<file path="config.mk">
export PLATFORM = ihp-sg13g2
export DESIGN_NAME = mips_multicycle_ctrl
export DESIGN_NICKNAME = d
export VERILOG_FILES = /design/src/rtl/mips_multicycle_ctrl.sv
export SDC_FILE = /design/constraint.sdc
export NUM_CORES = 1
export LEC_CHECK = 0
export ABC_AREA = 1
export ABC_CLOCK_PERIOD_IN_PS = 1000
export BUFFER_PORTS_ARGS = -buffer_cell sg13g2_buf_2
export CAP_MARGIN = 20
export CORE_AREA = 20 20 83 86
export CTS_CLUSTER_DIAMETER = 120
export DETAILED_ROUTE_END_ITERATION = 16
export DIE_AREA = 0 0 103 106
export GPL_TIMING_DRIVEN = 0
export SYNTH_ARGS = -nofsm -noshare
export SYNTH_HDL_FRONTEND = slang
export SYNTH_SLANG_ARGS = --single-unit
</file>
<file path="constraint.sdc">
create_clock -name clk -period 1 [get_ports clk]
set_input_delay 0.05 -clock clk [delete_from_list [all_inputs] [get_ports clk]]
set_output_delay 0.05 -clock clk [all_outputs]
set_load 0.01 [all_outputs]
</file>
<file path="src/rtl/mips_multicycle_ctrl.sv">
// ---------------------------------------------------------------------------
// mips_multicycle_ctrl
//
// Moore control FSM for the shared multicycle MIPS datapath (one memory, one
// ALU, IR/MDR/A/B/ALUOut registers). It decodes the opcode and drives every
// datapath mux select and write enable for the current state.
//
// The branch decision is folded in here: PcEn = PcWrite | (PcWriteCond & zero).
// The datapath therefore needs no separate branch AND gate.
//
// Optional build macro: MEM_WAIT_EN
//   When it is defined, FETCH, MEMRD and MEMWR hold until mem_ready = 1.
//   When it is undefined, mem_ready is ignored and every memory state lasts
//   exactly one cycle.
//
// Memory handshake (MEM_WAIT_EN only):
//   - A memory state keeps its strobes asserted on every cycle it is held.
//   - The memory raises mem_ready for exactly the cycle in which the access
//     completes.
//   - The FSM advances on the rising edge where mem_ready = 1.
//   - Strobes that commit architectural state assert only in that cycle:
//     PcEn and IRWrite in FETCH, instr_done in MEMWR.
//
// Ports:
//   clk        in   system clock, rising edge
//   reset      in   asynchronous, active-high; forces FETCH, gates all outputs to 0
//   opcode     in   IR[31:26]; sampled only in DECODE and MEMADR
//   zero       in   ALU zero flag; used in BRANCH
//   mem_ready  in   memory completion (MEM_WAIT_EN only)
//   PcEn .. PCSource  out  datapath control strobes and selects
//   instr_done out  pulse on the last cycle of each instruction
//   illegal_op out  pulse in DECODE for an unrecognised opcode
//   state      out  current state, for debug
// ---------------------------------------------------------------------------
module mips_multicycle_ctrl #(
    parameter logic [5:0] OP_RTYPE = 6'b000000,
    parameter logic [5:0] OP_LW    = 6'b100011,
    parameter logic [5:0] OP_SW    = 6'b101011,
    parameter logic [5:0] OP_BEQ   = 6'b000100,
    parameter logic [5:0] OP_J     = 6'b000010,
    parameter logic [5:0] OP_ADDI  = 6'b001000
) (
    input  logic       clk,
    input  logic       reset,
    input  logic [5:0] opcode,
    input  logic       zero,
    input  logic       mem_ready,
    output logic       PcEn,
    output logic       IorD,
    output logic       MemRead,
    output logic       MemWrite,
    output logic       IRWrite,
    output logic       RegDst,
    output logic       MemtoReg,
    output logic       RegWrite,
    output logic       ALUSrcA,
    output logic [1:0] ALUSrcB,
    output logic [1:0] ALUOp,
    output logic [1:0] PCSource,
    output logic       instr_done,
    output logic       illegal_op,
    output logic [3:0] state
);

    typedef enum logic [3:0] {
        S_FETCH  = 4'd0,
        S_DECODE = 4'd1,
        S_MEMADR = 4'd2,
        S_MEMRD  = 4'd3,
        S_MEMWB  = 4'd4,
        S_MEMWR  = 4'd5,
        S_EXEC   = 4'd6,
        S_ALUWB  = 4'd7,
        S_BRANCH = 4'd8,
        S_ADDIEX = 4'd9,
        S_ADDIWB = 4'd10,
        S_JUMP   = 4'd11
    } state_t;

    state_t state_q;
    state_t state_d;
    logic   mem_done;

`ifdef MEM_WAIT_EN
    assign mem_done = mem_ready;
`else
    // mem_ready is not used in this build; every memory access takes one cycle.
    logic unused_mem_ready;
    assign unused_mem_ready = mem_ready;
    assign mem_done         = 1'b1;
`endif

    // State register
    always_ff @(posedge clk or posedge reset) begin
        if (reset) begin
            state_q <= S_FETCH;
        end else begin
            state_q <= state_d;
        end
    end

    // Next-state logic
    always_comb begin
        state_d = S_FETCH;
        case (state_q)
            S_FETCH: begin
                state_d = mem_done ? S_DECODE : S_FETCH;
            end
            S_DECODE: begin
                case (opcode)
                    OP_LW, OP_SW: state_d = S_MEMADR;
                    OP_RTYPE:     state_d = S_EXEC;
                    OP_BEQ:       state_d = S_BRANCH;
                    OP_J:         state_d = S_JUMP;
                    OP_ADDI:      state_d = S_ADDIEX;
                    default:      state_d = S_FETCH;
                endcase
            end
            S_MEMADR: begin
                state_d = (opcode == OP_SW) ? S_MEMWR : S_MEMRD;
            end
            S_MEMRD: begin
                state_d = mem_done ? S_MEMWB : S_MEMRD;
            end
            S_MEMWB: begin
                state_d = S_FETCH;
            end
            S_MEMWR: begin
                state_d = mem_done ? S_FETCH : S_MEMWR;
            end
            S_EXEC: begin
                state_d = S_ALUWB;
            end
            S_ADDIEX: begin
                state_d = S_ADDIWB;
            end
            // ALUWB, BRANCH, ADDIWB, JUMP and the unused encodings 12..15
            // all return to FETCH.
            default: begin
                state_d = S_FETCH;
            end
        endcase
    end

    // Output logic. Reset gates every output so that no FETCH strobe can
    // reach the datapath while reset is held, even though the state is FETCH.
    logic pc_write;
    logic pc_write_cond;

    always_comb begin
        pc_write      = 1'b0;
        pc_write_cond = 1'b0;
        IorD          = 1'b0;
        MemRead       = 1'b0;
        MemWrite      = 1'b0;
        IRWrite       = 1'b0;
        RegDst        = 1'b0;
        MemtoReg      = 1'b0;
        RegWrite      = 1'b0;
        ALUSrcA       = 1'b0;
        ALUSrcB       = 2'b00;
        ALUOp         = 2'b00;
        PCSource      = 2'b00;
        instr_done    = 1'b0;
        illegal_op    = 1'b0;
        if (!reset) begin
            case (state_q)
                S_FETCH: begin
                    MemRead  = 1'b1;
                    IRWrite  = mem_done;
                    ALUSrcB  = 2'b01;
                    pc_write = mem_done;
                end
                S_DECODE: begin
                    ALUSrcB = 2'b11;
                    case (opcode)
                        OP_LW, OP_SW, OP_RTYPE, OP_BEQ, OP_J, OP_ADDI: illegal_op = 1'b0;
                        default:                                       illegal_op = 1'b1;
                    endcase
                end
                S_MEMADR: begin
                    ALUSrcA = 1'b1;
                    ALUSrcB = 2'b10;
                end
                S_MEMRD: begin
                    MemRead = 1'b1;
                    IorD    = 1'b1;
                end
                S_MEMWB: begin
                    RegWrite   = 1'b1;
                    MemtoReg   = 1'b1;
                    instr_done = 1'b1;
                end
                S_MEMWR: begin
                    MemWrite   = 1'b1;
                    IorD       = 1'b1;
                    instr_done = mem_done;
                end
                S_EXEC: begin
                    ALUSrcA = 1'b1;
                    ALUOp   = 2'b10;
                end
                S_ALUWB: begin
                    RegWrite   = 1'b1;
                    RegDst     = 1'b1;
                    instr_done = 1'b1;
                end
                S_BRANCH: begin
                    ALUSrcA       = 1'b1;
                    ALUOp         = 2'b01;
                    PCSource      = 2'b01;
                    pc_write_cond = 1'b1;
                    instr_done    = 1'b1;
                end
                S_ADDIEX: begin
                    ALUSrcA = 1'b1;
                    ALUSrcB = 2'b10;
                end
                S_ADDIWB: begin
                    RegWrite   = 1'b1;
                    instr_done = 1'b1;
                end
                S_JUMP: begin
                    PCSource   = 2'b10;
                    pc_write   = 1'b1;
                    instr_done = 1'b1;
                end
                default: begin
                end
            endcase
        end
    end

    assign PcEn  = pc_write | (pc_write_cond & zero);
    assign state = state_q;

endmodule

</file>
* After elaboration in Yosys (flattened, before gate mapping)
Index checks and enable logic that the tools add are counted.
** Word-level totals
- Register bits after elaboration :: 4
- Output and inout bits :: 21
- Logic and storage cells :: 64
** Operators by class
- Eq/ne operators :: 16
- Multiplexer cells :: 34
- Bitwise logic cells :: 2
- Reductions and logical operators :: 11
** Operator list (count)
- $mux W1 :: 25
- $pmux W4 S6 :: 1
- $pmux W4 S5 :: 1
- $eq A4 B3 Y1 const B :: 4
- $eq A4 B4 Y1 const B :: 4
- $eq A6 B6 Y1 const B :: 2
- $reduce_or A6 Y1 :: 2
- $reduce_or A2 Y1 :: 5
- $eq A4 B2 Y1 const B :: 2
- $pmux W2 S2 :: 2
- $eq A6 B2 Y1 const B :: 1
- $eq A6 B3 Y1 const B :: 1
- $eq A6 B4 Y1 const B :: 1
- $logic_not A6 Y1 :: 1
- $mux W2 :: 3
- $pmux W2 S3 :: 1
- $eq A4 B1 Y1 const B :: 1
- $logic_not A4 Y1 :: 1
- $reduce_or A4 Y1 :: 1
- $mux W3 :: 1
- $reduce_or A3 Y1 :: 1
- $and A1 B1 Y1 :: 1
- $or A1 B1 Y1 :: 1

* Depth between registers and ports, before layout
Gate-level depths: netlist of run 1.
- Depth in word-level cells :: 5
- Gate-level depth with buffers :: 7

* Least setup slack after synthesis of run 1
OpenSTA, ideal clock, no wires.
- Kind :: register to output
- Start point :: register state_q[3] (netlist: state[3])
- End point :: output PcEn
- Data arrival time :: 0.733 ns
- Required time :: 0.950 ns
- Setup slack :: 0.217 ns
- Cell stages (with the launch flop) :: 5
- Path buffers :: 0
- Path through :: dfrbpq_1 nor2b_2 nor2b_1 nand2_1 nand3_1
** On the way
- Longest elaborated chain between the ends :: 5
** Ends and longest elaborated chain
- start: declaration :: RTL line 80 : state_t state_q;
- start signal: assignment :: RTL line 98 : state_q <= state_d;
- $eq A4 B4 Y1 or $logic_not A4 Y1 (tied branches) :: RTL line 167 : case (state_q)
- $reduce_or A2 Y1 (no line) or $mux W1 (tied branches)
- $mux W1 (on tied branches) :: RTL line 167, 166
- $mux W1 or $and A1 B1 Y1 (tied branches) :: RTL line 166, 234
- $or A1 B1 Y1 (*) :: RTL line 234 : assign PcEn = pc_write | (pc_write_cond & zero);
- end: declaration :: RTL line 48 : output logic PcEn,
Mark *: on every way between the ends. The rest lies on a longest branch, timed or not.

* Worst setup path in the final report of run 1
- Start point :: register state_q[1] (netlist: state[1])
- End point :: output ALUSrcA
** On the way
- Longest elaborated chain between the ends :: 4
** Ends and longest elaborated chain
- $eq A4 B4 Y1, or another cell as far along :: RTL line 167
- $reduce_or A4 Y1 (no line) (*)
- $mux W1 (*) :: RTL line 167
- $mux W1 (*) :: RTL line 166 : if (!reset) begin
- end: declaration :: RTL line 56 : output logic ALUSrcA,
Marks and branches as above.

==> flow_summary.json, run 1 <==
{
  "status": "completed",
  "worst_slew_pin_slew_ps": 204.9,
  "cts_tree": "built",
  "overflow": 0,
  "synth_xor_area_frac": 0,
  "largest_register_ffs": 4,
  "grt_usage": 0.03304,
  "yosysSeqAreaShare": 0.2213,
  "core_region_area_um2": 3774,
  "drc_errors": 0,
  "nNetsFinal": 138,
  "ys_top_cells_by_count": "17 x nand2_1, 17 x nor2_1, 14 x inv_1",
  "cp_data_arrival_time_ps": 930,
  "diodes": 0,
  "ir_worst_vdd_v": 0.006021,
  "ant_nets": 0,
  "seq_area_um2": 199.6,
  "port_buffers": 29,
  "grt_max_degree": 9,
  "drv_fanout": 0,
  "viasPerCell": 5.000,
  "avgSynthCellArea_um2": 9.838,
  "fin_util": 0.3221,
  "crit_path_end_kind": "output port",
  "clk_pin_slew_ps": 30,
  "synthTopCellsByArea": "dfrbpq_1 22%, nand2_1 14%, nor2_1 14%, inv_1 8.6%, nor2_2 6.1%",
  "synth_top_area_share": 0.2213,
  "final_hold_viol_count": 0,
  "cts_max_level": 1,
  "yosys_warnings": 1,
  "area_growth_syn_to_layout_pct": 37.30,
  "synth_mux_area_frac": 0,
  "min_period_over_period": 0.9758,
  "dp_hpwl_um": 2139,
  "dieHeight_um": 106,
  "p_comb_frac": 0.544,
  "synth_cells": 90,
  "swShare": 0.4108,
  "power.clock.fraction": 0.101,
  "fin_worst_skew_ps": 0.2837,
  "fin_crit_ps": 975.8,
  "p_leak_nw": 161.0,
  "maxCapViolCount": 0,
  "grt_pass1_wl_um": 4024,
  "seq_power_share": 0.355,
  "hold_ws_ps": 258.4,
  "min_path_type": "input port to flip-flop",
  "wl_per_cell_um": 19.67,
  "drtIter0Drc": 46,
  "die_x_um": 103,
  "synth.ff_latch_count": 4,
  "p_int_mw": 0.5626,
  "route.metal3.wl_um": 1268,
  "rows": 16,
  "yosys_most_used_dff": "dfrbpq_1",
  "finalSetupViolCount": 0,
  "cts_buffer_depth": 2,
  "synth_comb_area_leader": "simple AND/OR/NAND/NOR gates",
  "wl_metal4_um": 7,
  "nFillCells": 284,
  "synth_compound_area_frac": 0.1025,
  "relSlewSlack": 0.9183,
  "critPathRequiredTime_ps": 950,
  "drive_above_1_share": 0.3968,
  "n_tap_cell": 0,
  "multiInputGateArea_um2": 580.6,
  "syn-num-nets": 100,
  "cts.sinks": 4,
  "synth_area_um2": 885.4,
  "path_class": "flip-flop to output port",
  "cts_buffers": 3,
  "critPathLaunchType": "flip-flop",
  "clkLatencyLatePin_ps": 130,
  "cts-root-buf": "buf_2",
  "grt_pass1_vias": 667,
  "p_switching_mw": 0.3923,
  "drt_pass1_iterations": 4,
  "num_io_pins": 31,
  "finalWirelength_um": 2479,
  "wl_metal2_um": 1203,
  "report.final.slew_viol_count": 0,
  "dieArea_um2": 10920,
  "antenna_found_initial": 0,
  "cp_max_fo": 5,
  "synth_area_leader_cell": "dfrbpq_1",
  "routabilityCongestion": 0.5350,
  "synthDistinctLibCells": 18,
  "initial_core_util": 0.2346,
  "rsz0062_at_grt": "yes",
  "vias": 630,
  "p_per_area_nw_per_um2": 785.6,
  "synth-simple-area-share": 0.5492,
  "p_total_mw": 0.9550,
  "max_clock_freq_mhz": 1025
}
==> layer usage <==
metal   up-vias  track usage  part of all wire
Metal5        -            0                 0
Metal1      353            -                 -
Metal3        2      0.05596              0.51
Metal2      275      0.07954              0.49
Metal4        0            0            0.0028
==> through the flow <==
| step | std cells | setup WS [ps] | TNS, ps | instance area, um2 |
|---|---|---|---|---|
| after detailed placement | 119 | 140.7 | 0 | 1149 |
| final | 126 | 24.22 | 0 | 1216 |
| after global placement | 119 | 148.6 | 0 | 1149 |
| after global routing | 126 | -78.79 | -459.6 | 1216 |
| after floorplan | 90 | 217.5 | 0 | 885.4 |
| after CTS | 124 | 7.541 | 0 | 1192 |
==> cell type report <==
type	instances	area share
inverters	18	0.08955
plain buffers	1	0.005970
clock buffers	3	0.02239
multi-input cells	67	0.4776
repair buffers	33	0.2403
flip-flops and latches	4	0.1642
==> kinds of logic (layout without fill, tap and decap cells) <==
logic type             after synthesis  in the layout
buffers and inverters               19             55
AOI/OAI and AO/OA                   10             10
DFF                                  4              4
and+or+nand+nor                     57             57
==> cells in the final DEF, fill, tap and decap left out <==
cell      Yosys  final
buf_2         0     32
o21ai_1       4      4
nor2b_2       2      2
dfrbpq_1      4      2
nand2b_1      1      1
dfrbpq_2      0      2
nor3_2        1      1
nor3_1        6      6
buf_1         1      5
nand2_1      17     17
nand2_2       1      1
inv_2         4      6
nor2_1       17     16
nand3_1       4      4
nand4_1       1      1
inv_1        14     12
a21oi_1       6      6
nand3b_1      1      1
nor2_2        5      6
nor2b_1       1      1
==> power by group through the flow <==
stage          clock network (mW)  registers (mW)  logic [mW]
3_3_place_gp                    0           0.333       0.505
2_1_floorplan                   0           0.334       0.290
6_report                   0.0964           0.339       0.520
3_5_place_dp                    0           0.335       0.509
5_1_grt                     0.106           0.345       0.595
4_1_cts                    0.0988           0.337       0.515
==> timing repair <==
| item | CTS | global route |
|---|---|---|
| pin swaps | 0 | 1 |
| hold buffers | 0 | 0 |
| setup endpoints to repair | 2 | 12 |
| gates resized for setup | 1 | 4 |
| setup buffers | 2 | 2 |
==> path summary, 6_finish.rpt <==
| check | end | cells after the start | slack, ps | start |
|---|---|---|---|---|
| max | ALUSrcA | 7 | 20 | state[1] |
| min | state[3] | 5 | 260 | opcode[2] |
| max reg2reg | state[0] | 6 | 180 | state[1] |
| min reg2reg | state[2] | 2 | 400 | state[0] |
| max in group asynchronous | state[1] | 2 | 670 | reset |
| min in group asynchronous | state[0] | 2 | 310 | reset |
==> worst max-delay path, stage by stage, from the launching register on <==
cell and delay [ps]:
dfrbpq_1 240, inv_2 60, nor2_1 130, inv_2 70, nor2_1 90, a21oi_1 50
nor2_1 60, buf_2 90
Note: power is estimated with default switching activity, not from simulation.
==> run 2: changes to the inputs <==
--- a/config.mk
+++ b/config.mk
@@ -5,7 +5,7 @@
 export SDC_FILE = /design/constraint.sdc
 export NUM_CORES = 1
 export LEC_CHECK = 0
-export ABC_AREA = 1
+export ABC_AREA = 0
 export ABC_CLOCK_PERIOD_IN_PS = 1000
 export BUFFER_PORTS_ARGS = -buffer_cell sg13g2_buf_2
 export CAP_MARGIN = 20
==> flow_summary.json, run 2 <==
{
  "status": "completed",
  "placed_area_um2": 1194,
  "cp_max_fo": 8,
  "grt_pass1_wl_um": 3952,
  "core_region_area_um2": 3774,
  "mostFrequentLayoutCell": "buf_2",
  "path_class": "flip-flop to output port",
  "finalWirelength_um": 2750,
  "drtIter0Drc": 29,
  "most-common-layout-cells": "34 x buf_2, 10 x nor2_1, 6 x buf_8, 6 x inv_1, 6 x a21oi_1",
  "nFillCells": 272,
  "dieHeight_um": 106,
  "crit_buf_inv": 3,
  "fin_worst_skew_ps": 1.476,
  "p_total_mw": 1.171,
  "worst_slew_pin_slew_ps": 158.7,
  "setup_ws_ps": 51.29,
  "synth_cells": 79,
  "nNetsFinal": 133,
  "swShare": 0.3758,
  "synth_top_area_share": 0.2173,
  "fin_area_um2": 1468,
  "dieArea_um2": 10920,
  "fin_tns_setup_ps": 0,
  "crit_chain": "buf_8, buf_8, nor2_2, nand2_2, nor3_2, buf_2",
  "synth_area_um2": 901.8,
  "min_path_type": "input port to flip-flop",
  "min_period_over_period": 0.9487,
  "routabilityCongestion": 0.5323,
  "clkLatencyLatePin_ps": 130,
  "drc_errors": 0,
  "ant_nets": 0,
  "hold_buffers": 0,
  "drive_above_1_share": 0.5041,
  "yosys_most_used_dff": "dfrbpq_1",
  "yosys.cell_count.top_type": "nor2_1",
  "critPathRequiredTime_ps": 950,
  "route.metal3.wl_um": 1149,
  "crit_slowest_cell": "dfrbpq_2",
  "power.clock.fraction": 0.081,
  "area_growth_syn_to_layout_pct": 62.78,
  "wl_metal4_um": 0,
  "hold_ws_ps": 170.0,
  "fin_crit_ps": 948.7,
  "num_io_pins": 31,
  "grt_usage": 0.03266,
  "dp_hpwl_um": 2152,
  "antenna_found_initial": 0,
  "p_int_mw": 0.7306,
  "drv_fanout": 0,
  "cts.sinks": 4,
  "n_tap_cell": 0,
  "busiest_layer": "Metal2",
  "diodes": 0,
  "wl_metal2_um": 1600,
  "crit_path_end_kind": "output port",
  "p_per_area_nw_per_um2": 797.6,
  "initial_core_util": 0.2389,
  "synth.ff_latch_count": 4,
  "die_x_um": 103,
  "final_cells": 121,
  "p_comb_frac": 0.645,
  "port_buffers": 29,
  "overflow": 0,
  "report.final.slew_viol_count": 0,
  "synthTopCellsByArea": "dfrbpq_1 22%, nor2_1 11%, a21oi_1 7.0%, nand3_1 5.0%, o21ai_1 5.0%",
  "cp_data_arrival_time_ps": 900,
  "critPathLaunchType": "flip-flop",
  "synth_area_leader_cell": "dfrbpq_1",
  "seq_power_share": 0.274,
  "cts_buffer_depth": 2,
  "vias": 642,
  "place_ws_ps": -62.21,
  "ir_worst_vdd_v": 0.003834,
  "cts-root-buf": "buf_2",
  "fin_util": 0.3889,
  "viasPerCell": 5.306,
  "crit_path_frequent_cell": "buf_8",
  "cts_max_level": 1,
  "placedCellCount": 112,
  "max_clock_freq_mhz": 1054,
  "p_leak_nw": 149.7,
  "grtUsagemetal3": 0.04905,
  "ys_top_cells_by_count": "14 x nor2_1, 7 x a21oi_1, 7 x inv_1",
  "yosys_warnings": 1,
  "grtUsagemetal2": 0.08736,
  "relSlewSlack": 0.9367,
  "cp_slowest_stage_delay_ps": 200,
  "finalSetupViolCount": 0,
  "synthDistinctLibCells": 26,
  "wl_per_cell_um": 22.73,
  "syn-num-nets": 89,
  "clk_pin_slew_ps": 30,
  "avgSynthCellArea_um2": 11.41,
  "final_hold_viol_count": 0,
  "grt_pass1_vias": 651,
  "metal4_usage": 0,
  "rows": 16,
  "yosysSeqAreaShare": 0.2173,
  "grt_max_degree": 9,
  "cts_buffers": 3,
  "path_delay_family": "simple AND/OR/NAND/NOR gates",
  "drt_pass1_iterations": 3,
  "maxCapViolCount": 0,
  "cts_tree": "built",
  "largest_register_ffs": 4,
  "p_switching_mw": 0.4400
}
run 2: per-layer routing:
metal | share of wire | vias up
Metal4 | 0 | 0
Metal2 | 0.58 | 277
Metal3 | 0.42 | 0
Metal1 | - | 365
Metal5 | 0 | -
run 2: logic make-up (layout without fill, tap and decap cells):
logic type,Yosys count,count (layout),share of synthesized area
buffers and inverters,12,54,0.1067
XOR/XNOR,3,3,0.04830
AO/OA/AOI/OAI,16,16,0.1729
flip-flops,4,4,0.2173
AND/OR/NAND/NOR,44,44,0.4548
run 2: power by group through the flow:
stage	Sequential [mW]	Clock (mW)	Combinational, mW
global placement	0.307	0	0.545
floorplan	0.313	0	0.333
finish	0.321	0.0944	0.755
CTS	0.306	0.0964	0.627
global route	0.325	0.105	0.820
detailed placement	0.308	0	0.565
run 2: tightest hold or removal path, stage by stage:
cell	delay (ps)
buf_2	60
nor3_2	50
a21oi_1	70
nor2b_1	40
run 2: final cells by class:
class	count	area (um2)	share of cell area
plain buffers	3	56.25	0.03832
clock buffers	3	27.22	0.01854
flip-flops and latches	4	201.4	0.1372
repair buffers	41	462.7	0.3152
inverters	7	43.55	0.02967
multi-input cells	63	676.8	0.4611
run 2: timing repair:
| item | 4_1_cts | 5_1_grt |
|---|---|---|
| endpoints found under the setup margin | 14 | 10 |
| setup buffers | 4 | 4 |
| pin swaps | 1 | 4 |
| resized for setup | 15 | 20 |
run 2: final timing paths:
| path | slack, ps | cells past startpoint | endpoint | start |
|---|---|---|---|---|
| hold reg to reg | 340 | 1 | state[0] | state[2] |
| setup reg to reg | 120 | 5 | state[1] | state[1] |
| setup / recovery | 50 | 6 | MemtoReg | state[3] |
| max in group asynchronous | 690 | 2 | state[1] | reset |
| hold / removal | 170 | 4 | state[3] | opcode[4] |
| min in group asynchronous | 290 | 2 | state[2] | reset |
